`config.mk`:
```
export PLATFORM = ihp-sg13g2
export DESIGN_NAME = agc_tp_sequencer
export DESIGN_NICKNAME = d
export VERILOG_FILES = /design/src/rtl/agc_tp_pkg.sv /design/src/rtl/agc_tp_counter.sv /design/src/rtl/agc_tp_sequencer.sv
export SDC_FILE = /design/constraint.sdc
export NUM_CORES = 1
export LEC_CHECK = 0
export BUFFER_PORTS_ARGS = -buffer_cell sg13g2_buf_2
export CAP_MARGIN = 0
export CORE_MARGIN = 20
export CORE_UTILIZATION = 45
export DETAILED_ROUTE_END_ITERATION = 16
export HOLD_SLACK_MARGIN = 0.15
export PLACE_DENSITY = 0.63
export SYNTH_ARGS = -nofsm -noshare
export SYNTH_HDL_FRONTEND = slang
export SYNTH_HIERARCHICAL = 1
export SYNTH_SLANG_ARGS = --single-unit
```
`constraint.sdc`:
```
create_clock -name clk -period 3.8 [get_ports clk]
set_input_delay 0.38 -clock clk [delete_from_list [all_inputs] [get_ports clk]]
set_output_delay 0.38 -clock clk [all_outputs]
set_load 0.005 [all_outputs]
```
`src/rtl/agc_tp_pkg.sv`:
```
// Shared types and defaults for the AGC timepulse sequencer.
// Holds the sequencer state enum, the default sizing constants and the one-hot decode helper.
package agc_tp_pkg;

  typedef enum logic [1:0] {
    HOLD = 2'd0,
    STOP = 2'd1,
    RUN  = 2'd2,
    STEP = 2'd3
  } tp_state_e;

  localparam int NUM_TP_DEF     = 12;
  localparam int CYC_PER_TP_DEF = 2;
  localparam int RST_HOLD_DEF   = 16;

  // Timepulse index to one-hot; callers truncate the result to their NUM_TP.
  function automatic logic [15:0] onehot(input logic [3:0] idx);
    onehot = 16'h0001 << idx;
  endfunction

endpackage

```
`src/rtl/agc_tp_counter.sv`:
```
// Sub-cycle / timepulse-index divider for the timepulse sequencer.
// Clear has priority over enable; the wrap flags mark the last sub-cycle of the last timepulse.
module agc_tp_counter
  import agc_tp_pkg::*;
#(
  parameter int NUM_TP     = NUM_TP_DEF,
  parameter int CYC_PER_TP = CYC_PER_TP_DEF
) (
  input  logic                      clk_i,
  input  logic                      rst_ni,
  input  logic                      clr_i,
  input  logic                      en_i,
  output logic [$clog2(NUM_TP)-1:0] idx_nxt_o,
  output logic                      wrap_o,
  output logic                      wrap_nxt_o
);

  localparam int IDX_W = $clog2(NUM_TP);
  localparam int SUB_W = (CYC_PER_TP > 1) ? $clog2(CYC_PER_TP) : 1;

  localparam logic [SUB_W-1:0] SUB_LAST = SUB_W'(CYC_PER_TP - 1);
  localparam logic [IDX_W-1:0] IDX_LAST = IDX_W'(NUM_TP - 1);
  localparam logic [SUB_W-1:0] SUB_ONE  = SUB_W'(1);
  localparam logic [IDX_W-1:0] IDX_ONE  = IDX_W'(1);

  logic [SUB_W-1:0] sub_q, sub_d;
  logic [IDX_W-1:0] idx_q, idx_d;

  // Next sub-cycle and timepulse index.
  always_comb begin
    sub_d = sub_q;
    idx_d = idx_q;
    if (clr_i) begin
      sub_d = {SUB_W{1'b0}};
      idx_d = {IDX_W{1'b0}};
    end else if (en_i) begin
      if (sub_q == SUB_LAST) begin
        sub_d = {SUB_W{1'b0}};
        if (idx_q == IDX_LAST) begin
          idx_d = {IDX_W{1'b0}};
        end else begin
          idx_d = idx_q + IDX_ONE;
        end
      end else begin
        sub_d = sub_q + SUB_ONE;
        idx_d = idx_q;
      end
    end else begin
      sub_d = sub_q;
      idx_d = idx_q;
    end
  end

  // Divider registers.
  always_ff @(posedge clk_i) begin
    if (!rst_ni) begin
      sub_q <= {SUB_W{1'b0}};
      idx_q <= {IDX_W{1'b0}};
    end else begin
      sub_q <= sub_d;
      idx_q <= idx_d;
    end
  end

  assign idx_nxt_o  = idx_d;
  assign wrap_o     = (sub_q == SUB_LAST) && (idx_q == IDX_LAST);
  assign wrap_nxt_o = (sub_d == SUB_LAST) && (idx_d == IDX_LAST);

endmodule

```
`src/rtl/agc_tp_sequencer.sv`:
```
// Timepulse sequencer: power-up gate reset hold, T01..Tn train, monitor stop and single-MCT step.
// Optional completed-MCT counter port is enabled by defining AGC_TPSEQ_MCT_COUNT_EN.
module agc_tp_sequencer
  import agc_tp_pkg::*;
#(
  parameter int NUM_TP     = NUM_TP_DEF,
  parameter int CYC_PER_TP = CYC_PER_TP_DEF,
  parameter int RST_HOLD   = RST_HOLD_DEF
) (
  input  logic              clk,
  input  logic              rst,
  input  logic              run_en,
  input  logic              mstp,
  input  logic              step_req,
  output logic              gate_rst,
  output logic [NUM_TP-1:0] tp,
  output logic              mct_end,
`ifdef AGC_TPSEQ_MCT_COUNT_EN
  output logic              stopped,
  output logic [15:0]       mct_count
`else
  output logic              stopped
`endif
);

  localparam int HOLD_W = $clog2(RST_HOLD + 1);
  localparam int IDX_W  = $clog2(NUM_TP);

  localparam logic [HOLD_W-1:0] HOLD_INIT = HOLD_W'(RST_HOLD - 1);
  localparam logic [HOLD_W-1:0] HOLD_ONE  = HOLD_W'(1);

  tp_state_e         state_q, state_d;
  logic [HOLD_W-1:0] hold_q, hold_d;
  logic [NUM_TP-1:0] tp_q, tp_d;
  logic              gate_rst_q, gate_rst_d;
  logic              mct_end_q, mct_end_d;
  logic              stopped_q, stopped_d;
  logic              running_d;

  logic              cnt_clr_s, cnt_en_s;
  logic [IDX_W-1:0]  idx_nxt_s;
  logic              wrap_s, wrap_nxt_s;

  agc_tp_counter #(
    .NUM_TP     (NUM_TP),
    .CYC_PER_TP (CYC_PER_TP)
  ) u_counter (
    .clk_i      (clk),
    .rst_ni     (rst),
    .clr_i      (cnt_clr_s),
    .en_i       (cnt_en_s),
    .idx_nxt_o  (idx_nxt_s),
    .wrap_o     (wrap_s),
    .wrap_nxt_o (wrap_nxt_s)
  );

  // Next state and divider control; the divider sits at 0/0 whenever no MCT is in progress.
  always_comb begin
    state_d   = state_q;
    hold_d    = hold_q;
    cnt_clr_s = 1'b0;
    cnt_en_s  = 1'b0;
    case (state_q)
      HOLD: begin
        cnt_clr_s = 1'b1;
        if (hold_q == {HOLD_W{1'b0}}) begin
          if (run_en && !mstp) begin
            state_d = RUN;
          end else begin
            state_d = STOP;
          end
        end else begin
          hold_d = hold_q - HOLD_ONE;
        end
      end
      STOP: begin
        cnt_clr_s = 1'b1;
        if (run_en && !mstp) begin
          state_d = RUN;
        end else if (step_req) begin
          state_d = STEP;
        end else begin
          state_d = STOP;
        end
      end
      RUN: begin
        if (wrap_s && (mstp || !run_en)) begin
          state_d   = STOP;
          cnt_clr_s = 1'b1;
        end else begin
          cnt_en_s = 1'b1;
        end
      end
      STEP: begin
        if (wrap_s) begin
          state_d   = STOP;
          cnt_clr_s = 1'b1;
        end else begin
          cnt_en_s = 1'b1;
        end
      end
      default: begin
        state_d   = HOLD;
        cnt_clr_s = 1'b1;
      end
    endcase
  end

  // Outputs are decoded from the next state so they line up with it after the edge.
  always_comb begin
    running_d  = (state_d == RUN) || (state_d == STEP);
    tp_d       = {NUM_TP{1'b0}};
    mct_end_d  = 1'b0;
    if (running_d) begin
      tp_d      = NUM_TP'(onehot(4'(idx_nxt_s)));
      mct_end_d = wrap_nxt_s;
    end else begin
      tp_d      = {NUM_TP{1'b0}};
      mct_end_d = 1'b0;
    end
    gate_rst_d = (state_d == HOLD);
    stopped_d  = (state_d == STOP);
  end

  // State and output registers.
  always_ff @(posedge clk) begin
    if (!rst) begin
      state_q    <= HOLD;
      hold_q     <= HOLD_INIT;
      tp_q       <= {NUM_TP{1'b0}};
      gate_rst_q <= 1'b1;
      mct_end_q  <= 1'b0;
      stopped_q  <= 1'b0;
    end else begin
      state_q    <= state_d;
      hold_q     <= hold_d;
      tp_q       <= tp_d;
      gate_rst_q <= gate_rst_d;
      mct_end_q  <= mct_end_d;
      stopped_q  <= stopped_d;
    end
  end

`ifdef AGC_TPSEQ_MCT_COUNT_EN
  logic [15:0] mct_count_q;

  // Completed-MCT counter, advanced once per mct_end pulse.
  always_ff @(posedge clk) begin
    if (!rst) begin
      mct_count_q <= 16'd0;
    end else if (mct_end_q) begin
      mct_count_q <= mct_count_q + 16'd1;
    end else begin
      mct_count_q <= mct_count_q;
    end
  end

  assign mct_count = mct_count_q;
`endif

  assign gate_rst = gate_rst_q;
  assign tp       = tp_q;
  assign mct_end  = mct_end_q;
  assign stopped  = stopped_q;

endmodule

```
==> impl_metrics.json, run 1 <==
{
  "rows": 17,
  "synth_comb_area_leader": "simple AND/OR/NAND/NOR gates",
  "grt_pass1_vias": 895,
  "cp.arrival_ps": 1650,
  "placed_cells": 161,
  "layout_min_cycle_time_ps": 1581,
  "wl_um": 3059,
  "coreArea_um2": 4442,
  "layout_common_cells": "dfrbpq_1 (27), tiehi (27), buf_2 (24)",
  "grt_pass1_wl_um": 4903,
  "yosys_register_bits": 27,
  "viasPerCell": 5.162,
  "die_height_um": 109.4,
  "grt_max_degree": 9,
  "clock_sinks": 27,
  "cts.repair.resized": 0,
  "endpoint_kind": "flop",
  "synth_cell_type_count": 25,
  "timing_hold_violations_final": 0,
  "critPathRequiredTime_ps": 3870,
  "drive_above_1_share_pct": 16.17,
  "worst-path-max-fanout": 5,
  "synthSimpleGateAreaFrac_pct": 26.72,
  "outcome": "finished clean",
  "dp_slack_ps": 2024,
  "wl_metal2_um": 1532,
  "synth-compound-area-share_pct": 5.777,
  "syn_inst": 116,
  "synth_xor_area_share_pct": 1.340,
  "synth_ff_type": "dfrbpq_1",
  "critPathLaunch": "u_counter/idx_q[3]$_SDFF_PN0_",
  "vias": 862,
  "pwr_density_cell_nw_per_um2": 182.7,
  "drc": 0,
  "overflow": 0,
  "slew_headroom_pct": 88.52,
  "portBuffers": 19,
  "antenna_left": 0,
  "endpoint": "tp[4]$_SDFF_PP0_",
  "antenna_found_initial": 0,
  "cts_setup_buffers": 0,
  "muxShareOfSynthArea_pct": 2.513,
  "taps": 0,
  "start_kind": "flop",
  "cts-root-buf": "buf_2",
  "metal3WireLength_um": 1466,
  "drv_fanout": 0,
  "die_area_um2": 11970,
  "clk_pin_slew_ps": 80,
  "ys_warn_count": 4,
  "syn_avg_cell_area_um2": 18.68,
  "grt_util_all_layers_pct": 3.751,
  "drtPass1Iterations": 4,
  "htree_levels": 2,
  "syn_area_um2": 2166,
  "drv_cap": 0,
  "worst-r2r-setup-slack_ps": 2220,
  "period_share_pct": 41.60,
  "worstSetupPathType": "flop to flop",
  "fp.dieW_um": 109.4,
  "ios": 20,
  "post-dp-hpwl_um": 2450,
  "tritoncts": "done",
  "clk_latency_ps": 200,
  "r2r_cells": 10,
  "diodes": 0,
  "top_layer": "Metal4",
  "r2r-start": "u_counter/idx_q[3]$_SDFF_PN0_",
  "ys_seq_area_share_pct": 61.06,
  "maxSlewViolCount": 0,
  "fin_nets": 173,
  "clock-skew-final_ps": 6.772,
  "start_util_pct": 48.77,
  "max_freq_mhz": 632.6,
  "leakage_nw": 126.8,
  "r2r_end": "tp[4]$_SDFF_PP0_",
  "wl_per_cell_um": 18.32,
  "setup_ws_ps": 2219,
  "hold_buffers": 0,
  "clock_path_buffers": 2,
  "finalSetupViolCount": 0,
  "rsz0062_at_grt": "no",
  "syn_to_final_growth_pct": 18.68,
  "metal4_length_um": 61,
  "worstMarginPinSlew_ps": 287.9,
  "ir_drop_mv": 1.290,
  "hold_path.class": "flop to flop",
  "cts_made_buffers": 5,
  "gp_congestion": 0.4807,
  "first_iter_violations": 26,
  "finalSetupTns_ps": 0,
  "instances_no_fill": 167
}
## Yosys cell counts, types with 2 or more instances
cell	count	area share [%]
or2_1	4	1.7
nand2_1	7	2.3
and2_1	5	2.1
inv_1	5	1.3
nor3_1	12	5.0
dfrbpq_1	27	61
mux2_1	3	2.5
nor2b_1	6	2.5
nand3_1	4	1.7
nor4_1	4	2.0
tiehi	2	0.67
o21ai_1	7	2.9
nand2b_1	5	2.1
and4_1	2	1.3
nor2_1	10	3.4
a21oi_1	4	1.7
## metal layers
layer / up-vias / GRT usage, %
Metal5: - / 0
Metal4: 0 / 0
Metal3: 8 / 6.467
Metal2: 362 / 8.817
Metal1: 492 / -
## kinds of logic (layout without fill, tap and decap cells)
family,Yosys count,count (layout)
AND/OR/NAND/NOR,63,63
flip-flops,27,27
AO/OA/AOI/OAI,13,13
buffers and inverters,6,32
multiplexers,3,3
other,2,27
XOR/XNOR,2,2
## critical path: stages, from the launching register on
cell and delay (ps):
dfrbpq_1 210, nor2b_1 100, and4_1 110, o21ai_1 40
and2_1 160, nand4_1 200, mux2_1 190, nor2b_1 140
nand2_1 110, nand2b_1 110, nor3_1 90
## worst min-delay path by stage
stage,from,endpoint,slack (ps),cells after the start
3_3_place_gp,hold_q[4]$_SDFFE_PN0P_,hold_q[4]$_SDFFE_PN0P_,290,2
3_5_place_dp,hold_q[4]$_SDFFE_PN0P_,hold_q[4]$_SDFFE_PN0P_,290,2
2_1_floorplan,hold_q[4]$_SDFFE_PN0P_,hold_q[4]$_SDFFE_PN0P_,280,2
5_1_grt,rst,u_counter/idx_q[0]$_SDFF_PN0_,340,2
4_1_cts,hold_q[4]$_SDFFE_PN0P_,hold_q[4]$_SDFFE_PN0P_,320,2
6_report,hold_q[4]$_SDFFE_PN0P_,hold_q[4]$_SDFFE_PN0P_,310,2
## cell type report
class                      instances  area [um2]
clock buffer                       5       45.36
clock inverter                     1       5.443
fill                             235        1871
inverter                           5       27.22
multi-input combinational         81       787.4
sequential                        27        1323
tie                               27       196.0
timing repair buffer              21       186.9
## sequential cells by signal, summed over array words and instances (netlist names)
| register | count |
|---|---|
| tp | 12 |
| hold_q | 5 |
| u_counter/idx_q | 4 |
| state_q | 2 |
| gate_rst | 1 |
| mct_end | 1 |
| stopped | 1 |
| u_counter/sub_q | 1 |
## power by group
group | switching [mW] | internal (mW) | total, mW
Combinational | 0.00699 | 0.00332 | 0.0103
Clock | 0.0537 | 0.0273 | 0.0810
Sequential | 0.00134 | 0.377 | 0.378
## metrics by stage
stage	area (um2)	hold WS [ps]	util [%]	power (mW)
6_report	2571	311.5	57.88	0.4697
5_1_grt	2571	336.3	57.88	0.4849
4_1_cts	2571	315.6	57.88	0.4742
3_5_place_dp	2520	292.5	56.74	0.3961
3_3_place_gp	2520	287.6	56.74	0.3960
2_1_floorplan	2348	275.1	-	0.3925
No activity file was read; power rests on OpenSTA's default activity.
==> inputs of run 2 (changes only) <==
--- a/config.mk
+++ b/config.mk
@@ -5,6 +5,7 @@
 export SDC_FILE = /design/constraint.sdc
 export NUM_CORES = 1
 export LEC_CHECK = 0
+export ABC_AREA = 1
 export BUFFER_PORTS_ARGS = -buffer_cell sg13g2_buf_2
 export CAP_MARGIN = 0
 export CORE_MARGIN = 20
==> constraint.sdc (replaced) <==
create_clock -name clk -period 1.5 [get_ports clk]
set_input_delay 0.15 -clock clk [delete_from_list [all_inputs] [get_ports clk]]
set_output_delay 0.15 -clock clk [all_outputs]
set_load 0.005 [all_outputs]
==> impl_metrics.json, run 2 <==
{
  "hold_path.class": "primary input to flop",
  "hold_buffers": 0,
  "die_height_um": 110.9,
  "coreArea_um2": 4801,
  "vias": 980,
  "pwr-share-seq_pct": 76.3,
  "grt-busiest-layer": "Metal2",
  "syn_inst": 138,
  "antenna_left": 0,
  "worst-r2r-setup-slack_ps": 130,
  "diodes": 0,
  "grt_util_all_layers_pct": 4.210,
  "ys_warn_count": 4,
  "first_iter_violations": 59,
  "synth_area_leader_cell": "dfrbpq_1",
  "p_switching_mw": 0.1675,
  "metal2_usage_pct": 11.38,
  "ys_seq_area_share_pct": 58.51,
  "worstSetupPathType": "flop to flop",
  "clkPwrFrac_pct": 21.2,
  "finalSetupViolCount": 0,
  "sw_frac_of_total_pct": 13.20,
  "worstMarginPinSlew_ps": 189.0,
  "start_kind": "flop",
  "syn_avg_cell_area_um2": 16.38,
  "tritoncts": "done",
  "synth_common_cells": "dfrbpq_1 (27), nand2_1 (22), inv_1 (18), nor2_1 (15), nand3_1 (13)",
  "cp.arrival_ps": 1430,
  "cts_made_buffers": 5,
  "timing_hold_violations_final": 0,
  "ir_drop_mv": 2.550,
  "synth_cell_type_count": 22,
  "drv_fanout": 0,
  "ios": 20,
  "rsz0062_at_grt": "no",
  "grt_pass1_vias": 959,
  "drtPass1Iterations": 4,
  "clock_sinks": 27,
  "slew_headroom_pct": 92.46,
  "yosys_register_bits": 27,
  "wl_um": 3449,
  "clock_path_buffers": 2,
  "maxSlewViolCount": 0,
  "clk_latency_ps": 190,
  "outcome": "finished clean",
  "post-dp-hpwl_um": 2716,
  "placed_area_um2": 2622,
  "clock-skew-final_ps": 3.630,
  "pwr_density_cell_nw_per_um2": 467.4,
  "largest_reg_flops": 12,
  "syn_area_um2": 2261,
  "rows": 18,
  "htree_levels": 2,
  "drv_cap": 0,
  "viasPerCell": 5.158,
  "start_util_pct": 47.09,
  "p_int_mw": 1.101,
  "critPathRequiredTime_ps": 1560,
  "max_freq_mhz": 728.1,
  "leakage_nw": 138.7,
  "cts-root-buf": "buf_4",
  "min_from": "rst",
  "portBuffers": 19,
  "drc": 0,
  "comb_power_share_pct": 2.5,
  "wl_per_cell_um": 18.15,
  "synthTopCellsByArea": "dfrbpq_1 (59%), nand2_1 (7.1%), nand3_1 (5.2%)",
  "final_area_um2": 2714,
  "fin_nets": 196,
  "metal3_usage_pct": 6.158,
  "synth.most_common_cell": "dfrbpq_1",
  "critPathLaunch": "u_counter/idx_q[2]$_SDFF_PN0_",
  "grt_max_degree": 9,
  "layout_common_cells": "dfrbpq_1 (27), tiehi (27), nand2_1 (22)",
  "taps": 0,
  "overflow": 0,
  "period_share_pct": 91.56,
  "drive_above_1_share_pct": 21.58,
  "r2r-start": "u_counter/idx_q[2]$_SDFF_PN0_",
  "gp_congestion": 0.4812,
  "synth.top_cell.area_share_pct": 58.51,
  "worst-path-max-fanout": 5,
  "antenna_found_initial": 0,
  "layout_min_cycle_time_ps": 1373,
  "grtUsagemetal4_pct": 0,
  "grt_pass1_wl_um": 5680,
  "finalSetupTns_ps": 0,
  "endpoint_kind": "flop",
  "die_area_um2": 12290,
  "syn_to_final_growth_pct": 20.06,
  "synth_ff_type": "dfrbpq_1",
  "fp.dieW_um": 110.9,
  "clk_pin_slew_ps": 50
}
[run 2: area by class of cell]
cell class              count  area, um2
fillers                   279       2087
inverters                  19      105.2
clock buffers               5      72.58
repair buffers             22      194.1
tie cells                  27      196.0
clock inverters             1      5.443
flip-flops and latches     27       1323
multi-input cells          89      818.3
[run 2: logic make-up (layout without fill, tap and decap cells)]
family / Yosys count / after routing / share of synthesized area (%)
AND/OR/NAND/NOR: 80 / 80 / 30.58
flip-flops: 27 / 27 / 58.51
buffers and inverters: 20 / 47 / 4.976
AO/OA/AOI/OAI: 5 / 5 / 2.729
XOR/XNOR: 4 / 4 / 2.568
other: 2 / 27 / 0.6421
[run 2: stage by stage]
stage | total power, mW | setup slack [ps] | hold WS, ps | utilization (%) | cells
4_1_cts | 1.281 | 95.13 | 162.1 | 56.24 | 189
6_report | 1.269 | 126.6 | 162.9 | 56.54 | 190
3_3_place_gp | 1.011 | 167.9 | 264.9 | 54.61 | 183
3_5_place_dp | 1.012 | 98.83 | 266.8 | 54.61 | 183
2_1_floorplan | 1.002 | 192.1 | 219.0 | - | 163
5_1_grt | 1.313 | 2.133 | 166.9 | 56.54 | 190
[run 2: timing repair]
| action | 4_1_cts | 5_1_grt |
|---|---|---|
| setup endpoints to repair | 0 | 9 |
| setup buffers | 0 | 1 |
| gates resized for setup | 0 | 2 |
[run 2: routing by layer]
metal,vias up,wire (um)
Metal5,-,0
Metal4,0,76
Metal3,22,1486
Metal2,427,1887
Metal1,531,-
[run 2: critical path, stage by stage (launching register included)]
cell and delay [ps]:
dfrbpq_1 180, inv_1 70, nand3_1 120, nor2_2 110
a21oi_2 110, nand2_2 90, nor2_2 70, nand2_2 40
nand2_2 70, inv_2 40, nand2_2 50, inv_1 50
nand3b_1 160, nor2_1 100
[run 2: worst paths after layout]
kind,endpoint,depth (start not counted)
worst max-delay path,tp[5]$_SDFF_PP0_,13
worst min-delay path,state_q[0]$_SDFF_PN0_,3
worst max register to register,tp[5]$_SDFF_PP0_,13
worst min register to register,hold_q[4]$_SDFFE_PN0P_,1
[run 2: power by group through the flow]
stage                     clock network (mW)  logic, mW  registers (mW)
final                                  0.269     0.0316           0.968
after global routing                   0.310     0.0367           0.967
after CTS                              0.283     0.0309           0.967
after detailed placement                   0     0.0307           0.981
after global placement                     0     0.0299           0.981
after floorplan                            0     0.0226           0.980
==> inputs of run 3 (changes only) <==
--- a/config.mk
+++ b/config.mk
@@ -12,7 +12,7 @@
 export CORE_UTILIZATION = 45
 export DETAILED_ROUTE_END_ITERATION = 16
 export HOLD_SLACK_MARGIN = 0.15
-export PLACE_DENSITY = 0.63
+export PLACE_DENSITY = 0.66
 export SYNTH_ARGS = -nofsm -noshare
 export SYNTH_HDL_FRONTEND = slang
 export SYNTH_HIERARCHICAL = 1
==> constraint.sdc (replaced) <==
create_clock -name clk -period 1.15 [get_ports clk]
set_input_delay 0.115 -clock clk [delete_from_list [all_inputs] [get_ports clk]]
set_output_delay 0.115 -clock clk [all_outputs]
set_load 0.005 [all_outputs]
==> impl_metrics.json, run 3 (synthesized netlist as in run 2, its figures left out) <==
{
  "rsz0062_at_grt": "yes",
  "clk_latency_ps": 190,
  "worstMarginPinSlew_ps": 156.8,
  "gp_congestion": 0.5137,
  "viasPerCell": 4.845,
  "antenna_left": 0,
  "metal3WireLength_um": 1557,
  "coreArea_um2": 4801,
  "cp.arrival_ps": 1320,
  "start_kind": "flop",
  "die_height_um": 110.9,
  "start_util_pct": 47.09,
  "layout_common_cells": "buf_1 (29), dfrbpq_1 (27), tiehi (27)",
  "cpMaxStageDelayCell": "dfrbpq_1",
  "vias": 1095,
  "wl_per_cell_um": 17.04,
  "dp_slack_ps": -150.9,
  "endpoint_kind": "flop",
  "pwr_density_cell_nw_per_um2": 530.5,
  "wl_metal2_um": 2212,
  "grt_max_degree": 9,
  "critPathRequiredTime_ps": 1210,
  "maxSlewViolCount": 0,
  "slowest_delay_ps": 190,
  "diodes": 0,
  "drv_fanout": 0,
  "totalPowerFinal_mw": 1.663,
  "worstSetupPathType": "flop to flop",
  "ios": 20,
  "htree_levels": 2,
  "n_fill_cell": 245,
  "drtPass1Iterations": 4,
  "rows": 18,
  "grt_util_all_layers_pct": 4.725,
  "r2r-start": "u_counter/idx_q[2]$_SDFF_PN0_",
  "metal4_length_um": 81,
  "path_delay_family": "simple AND/OR/NAND/NOR gates",
  "crit_chain": "inv_2 > nand3_1 > nor2_2 > a21oi_2 > buf_1 > buf_2 > nand3_1 > nand2_1 > a21oi_2 > nand2_2 > nor3_1",
  "worst-path-max-fanout": 4,
  "layout_min_cycle_time_ps": 1257,
  "portBuffers": 19,
  "hold_path.class": "flop to flop",
  "cts_made_buffers": 5,
  "clock-skew-final_ps": 8.210,
  "finalSetupViolCount": 20,
  "die_area_um2": 12290,
  "ir_drop_mv": 13.56,
  "wl_um": 3852,
  "fin_nets": 232,
  "leakage_nw": 119.7,
  "failed_checks": "negative setup slack",
  "first_iter_violations": 65,
  "timing_hold_violations_final": 0,
  "outcome": "complete, but fails checks",
  "drive_above_1_share_pct": 34.96,
  "slew_headroom_pct": 93.75,
  "tritoncts": "done",
  "drv_cap": 0,
  "syn_to_final_growth_pct": 38.68,
  "taps": 0,
  "critPathLaunch": "u_counter/idx_q[2]$_SDFF_PN0_",
  "post-dp-hpwl_um": 2813,
  "min_from": "hold_q[4]$_SDFFE_PN0P_",
  "clock_path_buffers": 2,
  "grt_pass1_vias": 1127,
  "fp.dieW_um": 110.9,
  "final_common_cell": "buf_1",
  "largest_reg_flops": 12,
  "overflow": 0,
  "period_share_pct": 109.3,
  "drc": 0,
  "grt_pass1_wl_um": 6580,
  "path_buf_inv": 3,
  "clk_pin_slew_ps": 50,
  "cts-root-buf": "buf_4",
  "antenna_found_initial": 0,
  "max_freq_mhz": 795.2,
  "clock_sinks": 27,
  "setup_ws_ps": -107.5
}
## run 3: cell types whose count changed in the layout (fill, tap and decap cells not counted), moves of 5 or more
cell | before | now
buf_1 | 3 | 29
nand2_1 | 22 | 14
nand2_2 | 6 | 14
buf_2 | 19 | 26
inv_1 | 19 | 12
nor3_1 | 9 | 2
nor3_2 | 1 | 8
inv_2 | 1 | 7
nor2_1 | 13 | 8
nor2_2 | 5 | 10
## run 3: worst paths after layout
kind	cells past startpoint	slack, ps	endpoint
setup / recovery	11	-110	tp[9]$_SDFF_PN0_
hold / removal	1	290	hold_q[4]$_SDFFE_PN0P_
setup reg to reg	11	-110	tp[9]$_SDFF_PN0_
hold reg to reg	1	290	hold_q[4]$_SDFFE_PN0P_
## run 3: area by class of cell
cell class | count | area [um2] | area share [%]
multi-input cells | 89 | 925.3 | 29.51
clock buffers | 5 | 72.58 | 2.315
clock inverters | 1 | 5.443 | 0.1736
flip-flops and latches | 27 | 1323 | 42.19
inverters | 19 | 121.6 | 3.877
repair buffers | 58 | 491.7 | 15.68
tie cells | 27 | 196.0 | 6.250
## run 3: repair_timing
action / 4_1_cts / 5_1_grt
resized for setup: 27 / 10
pin swaps: 10 / 9
setup endpoints to repair: 13 / 24
hold buffers: 1 / 0
setup buffers: 11 / 3
endpoints found under the hold margin: 1 / 0
## run 3: through the flow
step	instance area (um2)	utilization, %	hold slack (ps)	instances	setup TNS (ps)
detailed placement	2820	58.73	274.8	209	-1147
global route	3135	65.31	303.2	226	-3615
floorplan	2468	-	184.0	163	-184.3
global placement	2820	58.73	264.8	209	-680.0
CTS	3112	64.81	289.4	227	-985.0
finish	3135	65.31	285.0	226	-1452
## run 3: power breakdown
group          internal [mW]  switching [mW]  total [mW]
Sequential              1.26         0.00486        1.26
Clock                  0.164           0.191       0.355
Combinational         0.0190          0.0285      0.0475
## run 3: routing by layer
| layer | GRT usage, % | share of wire (%) | vias up |
|---|---|---|---|
| Metal4 | 0 | 2.1 | 0 |
| Metal1 | - | - | 604 |
| Metal2 | 12.73 | 57 | 468 |
| Metal3 | 6.950 | 40 | 23 |
| Metal5 | 0 | 0 | - |
